File: src/rtl/mem_port_arbiter.sv
// rtl/mem_port_arbiter.sv - round-robin arbiter sharing one MOC-handshake RAM port between fetch and data requesters
module mem_port_arbiter #(
    parameter int AW      = 32,
    parameter int DW      = 32,
    parameter int TIMEOUT = 64
) (
    input  logic          clk,
    input  logic          reset,
    input  logic          if_req,
    input  logic [AW-1:0] if_addr,
    output logic [DW-1:0] if_rdata,
    output logic          if_done,
    input  logic          d_req,
    input  logic          d_rw,
    input  logic [AW-1:0] d_addr,
    input  logic [DW-1:0] d_wdata,
    output logic [DW-1:0] d_rdata,
    output logic          d_done,
    output logic          mem_enable,
    output logic          mem_rw,
    output logic [AW-1:0] mem_addr,
    output logic [DW-1:0] mem_wdata,
    input  logic [DW-1:0] mem_rdata,
    input  logic          moc,
    output logic          busy,
    output logic          bus_err
);

    typedef enum logic [1:0] {IDLE, ACCESS, RELEASE} state_t;

    localparam int CW = $clog2(TIMEOUT + 1);

    state_t        state_q;
    logic [CW-1:0] cnt_q;
    logic          last_fetch_q;
    logic          owner_fetch_q;
    logic [DW-1:0] if_rdata_q;
    logic [DW-1:0] d_rdata_q;
    logic          if_done_q;
    logic          d_done_q;
    logic          mem_enable_q;
    logic          mem_rw_q;
    logic [AW-1:0] mem_addr_q;
    logic [DW-1:0] mem_wdata_q;
    logic          busy_q;
    logic          bus_err_q;

    logic          grant_any_d;
    logic          grant_fetch_d;
    logic          finish_d;
    logic [DW-1:0] capture_d;

    // On contention the requester that did not win last time gets the port.
    always_comb begin
        grant_any_d   = if_req | d_req;
        grant_fetch_d = if_req & (~d_req | ~last_fetch_q);
        finish_d      = moc | (cnt_q == CW'(TIMEOUT - 1));
        capture_d     = moc ? mem_rdata : '0;
    end

    always_ff @(posedge clk) begin
        if (reset) begin
            state_q       <= IDLE;
            cnt_q         <= '0;
            last_fetch_q  <= 1'b0;
            owner_fetch_q <= 1'b0;
            if_rdata_q    <= '0;
            d_rdata_q     <= '0;
            if_done_q     <= 1'b0;
            d_done_q      <= 1'b0;
            mem_enable_q  <= 1'b0;
            mem_rw_q      <= 1'b0;
            mem_addr_q    <= '0;
            mem_wdata_q   <= '0;
            busy_q        <= 1'b0;
            bus_err_q     <= 1'b0;
        end else begin
            if_done_q <= 1'b0;
            d_done_q  <= 1'b0;
            case (state_q)
                IDLE: begin
                    if (grant_any_d) begin
                        owner_fetch_q <= grant_fetch_d;
                        last_fetch_q  <= grant_fetch_d;
                        mem_rw_q      <= grant_fetch_d ? 1'b1 : d_rw;
                        mem_addr_q    <= grant_fetch_d ? if_addr : d_addr;
                        mem_wdata_q   <= grant_fetch_d ? '0 : d_wdata;
                        mem_enable_q  <= 1'b1;
                        busy_q        <= 1'b1;
                        cnt_q         <= '0;
                        state_q       <= ACCESS;
                    end
                end
                ACCESS: begin
                    if (finish_d) begin
                        // A timed-out read returns zero rather than whatever is on the bus.
                        if (!moc) begin
                            bus_err_q <= 1'b1;
                        end
                        if (owner_fetch_q) begin
                            if_done_q <= 1'b1;
                            if (mem_rw_q) begin
                                if_rdata_q <= capture_d;
                            end
                        end else begin
                            d_done_q <= 1'b1;
                            if (mem_rw_q) begin
                                d_rdata_q <= capture_d;
                            end
                        end
                        mem_enable_q <= 1'b0;
                        state_q      <= RELEASE;
                    end else begin
                        cnt_q <= cnt_q + 1'b1;
                    end
                end
                RELEASE: begin
                    if (!moc) begin
                        busy_q  <= 1'b0;
                        state_q <= IDLE;
                    end
                end
                default: begin
                    mem_enable_q <= 1'b0;
                    busy_q       <= 1'b0;
                    state_q      <= IDLE;
                end
            endcase
        end
    end

    assign if_rdata   = if_rdata_q;
    assign if_done    = if_done_q;
    assign d_rdata    = d_rdata_q;
    assign d_done     = d_done_q;
    assign mem_enable = mem_enable_q;
    assign mem_rw     = mem_rw_q;
    assign mem_addr   = mem_addr_q;
    assign mem_wdata  = mem_wdata_q;
    assign busy       = busy_q;
    assign bus_err    = bus_err_q;

endmodule

File: config.mk
export PLATFORM = asap7
export DESIGN_NAME = mem_port_arbiter
export DESIGN_NICKNAME = d
export VERILOG_FILES = /design/src/rtl/mem_port_arbiter.sv
export SDC_FILE = /design/constraint.sdc
export NUM_CORES = 1
export LEC_CHECK = 0
export ABC_CLOCK_PERIOD_IN_PS = 440
export BUFFER_PORTS_ARGS = -buffer_cell BUFx2_ASAP7_75t_R
export CAP_MARGIN = 20
export CORE_ASPECT_RATIO = 1.25
export CORE_MARGIN = 2
export CORE_UTILIZATION = 45
export CORNER = TC
export CTS_CLUSTER_SIZE = 12
export DETAILED_ROUTE_END_ITERATION = 8
export PLACE_DENSITY = 0.74
export SYNTH_ARGS = -nofsm -noshare
export SYNTH_HDL_FRONTEND = slang
export SYNTH_SLANG_ARGS = --single-unit
File: constraint.sdc
# times in ps, capacitances in fF
create_clock -name clk -period 440 [get_ports clk]
set_input_delay 22 -clock clk [delete_from_list [all_inputs] [get_ports clk]]
set_output_delay 22 -clock clk [all_outputs]
set_load 3 [all_outputs]
==> qor.yml, run 1 <==
run_status:
  outcome: "completed"
critical_path:
  crit_path_start_kind: "flip-flop"
  ff2ff_setup_slack_ps: 83
  critPathKind: "flip-flop to flip-flop"
  arrival_ps: 434
  cp_data_required_time_ps: 517
  reg2reg_depth: 5
  crit_end: "d_rdata[31]"
  r2r-end: "d_rdata[31]"
  critPathMaxFanout: 42
  worst_setup_path_end_kind: "flip-flop"
  crit_path_start: "cnt_q[0]"
  r2r_start: "cnt_q[0]"
clocking:
  cts_tree: "done"
  numCtsBuffers: 17
  cts_setup_buffers: 0
  cts_sinks: 144
  clk_latency_ps: 83
  cts_resized: 0
  path_clk_slew_ps: 17
  htreeDepth: 4
  clockBufferDepth: 2
  cts_root_buf: "BUFx4"
cells_and_area:
  n_antenna_cell: 0
  drive_gt1_frac: 0.574
  syn_to_final_growth_pct: 50.1
  stdcell_area_um2: 134
  nNetsFinal: 1331
route:
  via_per_inst: 6.64
  wl_per_cell_um: 2.20
  ant_nets: 0
  wl_um: 2920
  drc: 0
  dr_wl_m4_um: 558
  drt_pass1_iterations: 4
  m2Wirelength_um: 906
  vias: 8791
  drt_iter0_drc: 329
  wl_m3_um: 1300
power:
  peakVddDrop_mv: 2.90
  pwr-share-clk: 0.390
  p_int_w: 0.000696
  comb_power_share: 0.186
  power_w: 0.000993
  leakagePower_nw: 128
  power.switching_w: 0.000297
  swShare: 0.300
  pwr_density_cell_nw_per_um2: 7430
  seq_power_share: 0.424
global_routing:
  grt_pass1_vias: 7823
  grt_use_total: 0.0982
  gr-total-overflow: 0
  grt_pass1_wl_um: 4160
  grt_max_degree: 106
synth:
  ys_warn_count: 1
  synthAdderAreaFrac: 0
  ys_async_sr_fraction: 0
  ys_types: 26
  synthXorXnorAreaFrac: 0.00180
  netlist_instances: 699
  yosysSeqAreaShare: 0.472
  syn_area_per_cell_um2: 0.127
  ys_ff_latch: 144
  synth_comb_area_leader: "compound AO/OA/AOI/OAI gates"
  synth_top_area_cell: "DFFHQNx1"
  synth_area_um2: 89.0
  synth.most_common_cell: "INVx1"
  synth_top_area_frac: 0.472
  yosys-top-cells-area: "DFFHQNx1 47%, AO21x1 9.7%, OA211x2 8.6%, INVx1 7.1%, AO22x1 4.9%"
  synth_flop_cell: "DFFHQNx1"
  synth_common_cells: "145 x INVx1, 144 x DFFHQNx1, 99 x AO21x1"
  synth_compound_area_frac: 0.297
  synth_simple_gate_area_frac: 0.101
  syn_nets: 833
die:
  start_util: 0.464
  core_area_um2: 192
  ioPinCount: 268
  die_x_um: 16.6
  die_area_um2: 327
  rows: 57
  die_h_um: 19.7
hold_path:
  hold_depth: 5
  hp-class: "input pin to flip-flop"
sta:
  min_period_over_period: 0.811
  hold_viol_final: 0
  max_freq_mhz: 2800
  period_needed_ps: 357
  slew_headroom: 0.269
  slew_viol_final: 0
  fin_worst_skew_ps: 4.93
  setup_tns_ps: 0
  setup_viol: 0
  worstMarginPinSlew_ps: 234
  rsz0062_at_grt: "no"
placed_design:
  numPortBuffers: 267
  place_area_um2: 108
  hpwl_um: 1740
  gp_congestion: 0.570
run:
  cap_violations: 0
==> worst max-delay path, stage by stage, from the launching register on <==
cell      delay (ps)
DFFHQNx1          70
OR5x1             59
OA31x2            71
BUFx3             66
OA211x2           47
AO21x1            25
==> flip-flops by register name (all words and copies together) (netlist names) <==
register / flops
d_done: 1
mem_addr: 32
d_rdata: 32
state_q: 2
if_rdata: 32
mem_rw: 1
cnt_q: 7
if_done: 1
owner_fetch_q: 1
busy: 1
mem_wdata: 32
bus_err: 1
mem_enable: 1
==> metal layers <==
| layer | share of wire | global-route usage | vias up |
|---|---|---|---|
| M3 | 0.45 | 0.178 | 864 |
| M4 | 0.19 | 0.0808 | 132 |
| M6 | 0 | 0 | 0 |
| M1 | - | - | 3370 |
| M5 | 0.050 | 0.0332 | 2 |
| M2 | 0.31 | 0.193 | 4423 |
| M7 | 0 | 0 | - |
==> metrics by stage <==
stage               std cells  hold slack [ps]  utilization  setup slack [ps]
floorplan                 699             32.4            -               168
global placement         1027             49.0        0.560               101
detailed placement       1027             49.3        0.560              95.7
CTS                      1273            -26.7        0.677              90.1
global route             1324             3.09        0.696              72.9
finish                   1324             7.74        0.696              83.1
==> cell type report <==
type / instances / area [µm²]
clock inverters: 15 / 3.38
repair buffers: 540 / 39.5
flip-flops and latches: 144 / 42.0
multi-input cells: 349 / 35.6
clock buffers: 17 / 3.37
well taps: 114 / 3.32
inverters: 145 / 6.36
fillers: 872 / 58.4
==> power by group through the flow <==
stage	Clock [W]	Sequential (W)	Combinational, W
2_1_floorplan	0	0.000433	0.0000949
3_3_place_gp	0	0.000434	0.000135
3_5_place_dp	0	0.000434	0.000135
4_1_cts	0.000391	0.000421	0.000170
5_1_grt	0.000403	0.000421	0.000192
6_report	0.000388	0.000421	0.000185
==> cell families (layout without fill, tap and decap cells) <==
family / Yosys count / count (layout)
AOI/OAI and AO/OA: 248 / 248
xor gates and xnor gates: 1 / 1
buffers and inverters: 206 / 717
DFF: 144 / 144
and+or+nand+nor: 100 / 100
==> how the worst min path moves through the flow <==
| stage | startpoint | endpoint | slack, ps |
|---|---|---|---|
| global placement | d_wdata[30] | mem_wdata[30] | 49 |
| CTS | d_addr[2] | mem_addr[2] | -27 |
| detailed placement | d_wdata[24] | mem_wdata[24] | 49 |
| global route | if_addr[14] | mem_addr[14] | 3 |
| floorplan | d_wdata[10] | mem_wdata[10] | 32 |
| finish | mem_rdata[25] | if_rdata[25] | 8 |
==> layout by cell type (no fill, tap or decap), types with 5 or more instances in the layout <==
cell          instances
AND3x1               36
DFFHQNx1            144
OA21x2                9
INVx1               144
AO32x1               34
BUFx3                 7
AO21x1               99
BUFx10               16
AND2x2               38
AO22x1               33
NOR2x1                7
BUFx2               532
OA211x2              66
CKINVDCx6p67          5
==> what timing repair did <==
action / CTS / global route
hold buffers: 214 / 51
setup endpoints to repair: 0 / 0
hold endpoints to repair: 135 / 20
Power figures use the tool's default switching activity.
==> inputs of run 2 (changes only) <==
Settings changed: ABC_AREA from default to 1, ABC_CLOCK_PERIOD_IN_PS 440 to 340, PLACE_DENSITY 0.74 to 0.73.
Clock period 440 ps to 340 ps, I/O delays scaled along.
==> run 2 against run 1 <==
Net effect:
- global-route usage about the same
- routed wire length increased by 13%
- clock skew increased by 0.61 ps
- via count increased by 10%
- sequential share of layout area decreased by 3.5 points
- synthesized area increased by 17%
- synthesized cell count increased by 12%
- total power increased by 44%
- maximum frequency increased by 10%
- critical path depth increased by 3
- final cell count increased by 9.7%
- critical endpoint is now d_rdata[13]
- largest cell class is now multi-input gates
==> qor.yml, run 2 <==
clocking:
  htreeDepth: 4
  cts_sinks: 144
  path_clk_slew_ps: 17
  cts_tree: "done"
  cts_resized: 0
  cts_setup_buffers: 0
  hold_buffers: 233
  numCtsBuffers: 17
  cts_root_buf: "BUFx4"
  clk_latency_ps: 84
  clockBufferDepth: 2
route:
  vias: 9676
  m2Wirelength_um: 1000
  ant_nets: 0
  dr_wl_m4_um: 546
  wl_per_cell_um: 2.26
  wl_m3_um: 1560
  drt_iter0_drc: 346
  drc: 0
  via_per_inst: 6.66
  drt_pass1_iterations: 4
  wl_um: 3290
die:
  rows: 62
  die_h_um: 21.0
  core_area_um2: 226
  die_area_um2: 370
  ioPinCount: 268
  die_x_um: 17.6
  start_util: 0.460
run:
  cap_violations: 0
sta:
  hold_viol_final: 0
  max_freq_mhz: 3090
  rsz0062_at_grt: "no"
  fin_worst_skew_ps: 5.54
  period_needed_ps: 324
  fin_hold_ws_ps: 3.13
  slew_viol_final: 0
  setup_ws_ps: 15.9
  setup_viol: 0
  slew_headroom: 0.0791
  min_period_over_period: 0.953
  worstMarginPinSlew_ps: 295
  setup_tns_ps: 0
power:
  comb_power_share: 0.212
  peakVddDrop_mv: 4.91
  power.switching_w: 0.000414
  leakagePower_nw: 139
  pwr-share-clk: 0.405
  swShare: 0.289
  pwr_density_cell_nw_per_um2: 9520
  seq_power_share: 0.383
  p_int_w: 0.00102
placed_design:
  gp_congestion: 0.601
  hpwl_um: 1950
  dp_slack_ps: 44.0
  numPortBuffers: 267
  place_area_um2: 122
critical_path:
  worst_setup_path_end_kind: "flip-flop"
  reg2reg_depth: 8
  arrival_ps: 394
  critPathMaxFanout: 40
  crit_path_start_kind: "flip-flop"
  critPathKind: "flip-flop to flip-flop"
  cp_data_required_time_ps: 410
synth:
  yosysSeqAreaShare: 0.404
  synth_top_area_cell: "DFFHQNx1"
  netlist_instances: 784
  synth_area_um2: 104
  synth_flop_cell: "DFFHQNx1"
  synth_top_area_frac: 0.404
  ys_async_sr_fraction: 0
  ys_types: 28
  yosys-top-cells-area: "DFFHQNx1 40%, NAND3x1 9.9%, AOI21x1 8.1%, OAI21x1 7.6%, AO32x1 7.3%"
  ys_ff_latch: 144
  syn_area_per_cell_um2: 0.133
  syn_nets: 918
  ys_warn_count: 1
  synth_common_cells: "148 x INVx1, 144 x DFFHQNx1, 72 x AOI21x1"
  synth.most_common_cell: "INVx1"
cells_and_area:
  final_util: 0.666
  nNetsFinal: 1450
  final_common_cell: "BUFx2"
  fill_cells: 1004
  drive_gt1_frac: 0.524
  stdcell_area_um2: 150
  n_antenna_cell: 0
  final_cell_mix: "564 x BUFx2, 148 x INVx1, 143 x DFFHQNx1"
  syn_to_final_growth_pct: 44.7
global_routing:
  gr-total-overflow: 0
  grt_max_degree: 76
  grt_pass1_vias: 8699
  grt_pass1_wl_um: 4630
  grt_use_total: 0.0985
run_status:
  outcome: "completed"
hold_path:
  hold_depth: 5
  hp-class: "input pin to flip-flop"
## run 2: changes by cell type after synthesis, moves of 11 or more
cell,previous run,this run
AO22x1,33,0
OAI21x1,3,68
OR2x2,2,33
AO32x1,34,65
NAND2x1,3,14
AO21x1,99,35
NAND3x1,0,64
OA211x2,66,0
AOI21x1,2,72
AND3x1,36,4
## run 2: stage by stage
stage,cells,total power (W)
detailed placement,1123,0.000794
global placement,1123,0.000794
global route,1453,0.00146
floorplan,784,0.000737
CTS,1388,0.00141
finish,1453,0.00143
## run 2: kinds of logic after synthesis
family	count (synthesis)	share of synthesized area
compound gates	245	0.265
xor+xnor	3	0.00463
buf+inv	219	0.132
flops	144	0.404
simple gates	173	0.195
## run 2: worst paths after layout
kind	slack [ps]	start	endpoint
hold / removal	3	mem_rdata[11]	d_rdata[11]
setup / recovery	16	cnt_q[0]	d_rdata[13]
setup reg to reg	16	cnt_q[0]	d_rdata[13]
hold reg to reg	53	bus_err	bus_err
## run 2: final cells by class
cell class,instances,area [µm²],share of cell area
clock buffers,23,5.21,0.0346
clock inverters,9,1.53,0.0102
inverters,151,6.68,0.0444
multi-input cells,421,48.3,0.321
flip-flops and latches,144,42.0,0.279
well taps,124,3.62,0.0240
repair buffers,581,43.1,0.287
## run 2: critical path, cell delays in order (launching register included)
cell and delay [ps]:
DFFHQNx1 72, NOR2x2 32, NAND2x2 26, NOR2x1 15, OAI21x1 23, NOR2x2 17, BUFx10 32, NAND3x1 39
AOI21x1 15
## run 2: power groups by stage
| stage | Sequential [W] | Clock, W | Combinational [W] |
|---|---|---|---|
| 4_1_cts | 0.000548 | 0.000582 | 0.000282 |
| 3_3_place_gp | 0.000565 | 0 | 0.000229 |
| 5_1_grt | 0.000549 | 0.000599 | 0.000315 |
| 6_report | 0.000549 | 0.000580 | 0.000304 |
| 2_1_floorplan | 0.000564 | 0 | 0.000173 |
| 3_5_place_dp | 0.000565 | 0 | 0.000229 |
## run 2: layer usage
layer | part of all wire | track usage | up-vias
M1 | - | - | 3657
M2 | 0.30 | 0.187 | 4961
M3 | 0.47 | 0.194 | 887
M4 | 0.17 | 0.0688 | 167
M5 | 0.053 | 0.0329 | 2
M6 | 0 | 0 | 2
M7 | 0.0015 | 0.00138 | -
==> inputs of run 3 (changes only) <==
Settings changed: ABC_CLOCK_PERIOD_IN_PS 340 to 280, PLACE_DENSITY 0.73 to 0.75, SLEW_MARGIN from default to 40.
Clock period 340 ps to 280 ps, I/O delays scaled along.
==> run 3 against run 2 <==
Net effect:
- global-route usage is 0.33 points higher
- final cell count grew 1.6%
- cell area increased by 2.3%
- flip-flop and latch count is the same
- routed wire length grew 4.4%
- via count rose by 1.8%
- total power up 18%
- register-to-register slack got worse by 14 ps
- largest cell class unchanged
- highest routed layer unchanged
==> qor.yml, run 3 (synthesis results as in run 2) <==
sta:
  fin_worst_skew_ps: 5.31
  setup_ws_ps: 1.74
  min_period_over_period: 0.994
  setup_viol: 0
  max_freq_mhz: 3590
  setup_tns_ps: 0
  rsz0062_at_grt: "no"
  slew_headroom: 0.340
  worstMarginPinSlew_ps: 211
  slew_viol_final: 0
  period_needed_ps: 278
  hold_viol_final: 0
clocking:
  path_clk_slew_ps: 18
  cts_tree: "done"
  cts_sinks: 144
  numCtsBuffers: 17
  clockBufferDepth: 2
  cts_root_buf: "BUFx4"
  htreeDepth: 4
  clk_latency_ps: 84
power:
  leakagePower_nw: 145
  peakVddDrop_mv: 5.34
  pwr_density_cell_nw_per_um2: 11000
placed_design:
  numPortBuffers: 267
  gp_congestion: 0.611
  dp_slack_ps: 12.8
  hpwl_um: 2000
cells_and_area:
  nNetsFinal: 1473
  n_antenna_cell: 0
  final_common_cell: "BUFx2"
  final_cell_mix: "572 x BUFx2, 148 x INVx1, 143 x DFFHQNx1"
  multi_input_area_um2: 48.3
  drive_gt1_frac: 0.532
  seqCellArea_um2: 42.0
  syn_to_final_growth_pct: 48.1
  fill_cells: 887
global_routing:
  gr-total-overflow: 0
  grt_pass1_vias: 8825
  grt_pass1_wl_um: 4790
  grt_max_degree: 67
  grt_use_total: 0.102
die:
  rows: 62
  ioPinCount: 268
  die_area_um2: 370
  die_x_um: 17.6
  start_util: 0.460
  die_h_um: 21.0
  core_area_um2: 226
route:
  vias: 9848
  ant_nets: 0
  drt_pass1_iterations: 4
  via_per_inst: 6.67
  drc: 0
  wl_per_cell_um: 2.32
  drt_iter0_drc: 290
  wl_um: 3430
critical_path:
  cp_data_required_time_ps: 351
  crit_path_start_kind: "flip-flop"
  reg2reg_depth: 6
  critPathKind: "flip-flop to flip-flop"
  crit_chain: "AND2x2 -> NAND2x1 -> AND2x2 -> BUFx6f -> AO32x1 -> BUFx2"
  ff2ff_setup_slack_ps: 2
  crit_path_start: "state_q[0]"
  crit_path_top_delay_cell: "DFFHQNx1"
  worst_setup_path_end_kind: "flip-flop"
  max_stage_delay_ps: 64
  r2r-end: "mem_wdata[24]"
  critPathMaxFanout: 41
  arrival_ps: 350
  cpMostUsedCell: "AND2x2"
  r2r_start: "state_q[0]"
hold_path:
  hp-class: "input pin to flip-flop"
  hold_depth: 5
  hold_start: "reset"
  worstHoldEndpoint: "bus_err"
run_status:
  outcome: "completed"
run:
  cap_violations: 0
run 3: critical path: cells and delay by family (launching register included):
kind | cells | cell delay [ps]
AO/OA/AOI/OAI | 1 | 37
buffers and inverters | 2 | 50
flip-flops | 1 | 64
AND/OR/NAND/NOR | 3 | 100
run 3: area by class of cell:
class / instances / share of cell area
clock buffers: 21 / 0.0275
clock inverters: 11 / 0.0153
inverters: 151 / 0.0434
multi-input cells: 421 / 0.314
flip-flops and latches: 144 / 0.273
well taps: 124 / 0.0235
repair buffers: 604 / 0.304
run 3: how the worst max path moves through the flow:
stage,slack (ps),to
2_1_floorplan,18,d_rdata[26]
3_3_place_gp,20,d_rdata[27]
3_5_place_dp,13,if_rdata[0]
4_1_cts,5,if_rdata[0]
5_1_grt,0.01,mem_addr[26]
6_report,2,mem_wdata[24]
run 3: repair_timing:
| action | in CTS | in global routing |
|---|---|---|
| setup buffers | 0 | 1 |
| resized for setup | 0 | 3 |
| endpoints found under the setup margin | 0 | 30 |
| hold endpoints to repair | 142 | 71 |
| hold buffers | 235 | 71 |
run 3: layer usage:
| layer | vias up | routed length, µm | global-route usage |
|---|---|---|---|
| M2 | 5043 | 1020 | 0.196 |
| M3 | 934 | 1670 | 0.202 |
| M4 | 164 | 583 | 0.0716 |
| M6 | 2 | 0 | 0 |
| M5 | 2 | 156 | 0.0292 |
| M7 | - | 1 | 0 |
| M1 | 3703 | - | - |
run 3: report_power, final:
part / leakage (nW) / switching, W / internal [W] / total, W
clock: 8.01 / 0.000289 / 0.000342 / 0.000631
sequential: 32.0 / 0.0000126 / 0.000655 / 0.000667
combinational: 105 / 0.000210 / 0.000185 / 0.000395
run 3: stage by stage:
stage / instances / area (µm²) / util / total power (W) / hold WS, ps
after global placement: 1133 / 123 / 0.545 / 0.000968 / 40.9
final: 1476 / 154 / 0.681 / 0.00169 / 0.336
after floorplan: 784 / 104 / - / 0.000895 / 24.4
after CTS: 1400 / 147 / 0.650 / 0.00165 / -21.3
after detailed placement: 1133 / 123 / 0.545 / 0.000969 / 41.3
after global routing: 1476 / 154 / 0.681 / 0.00173 / 0.0645
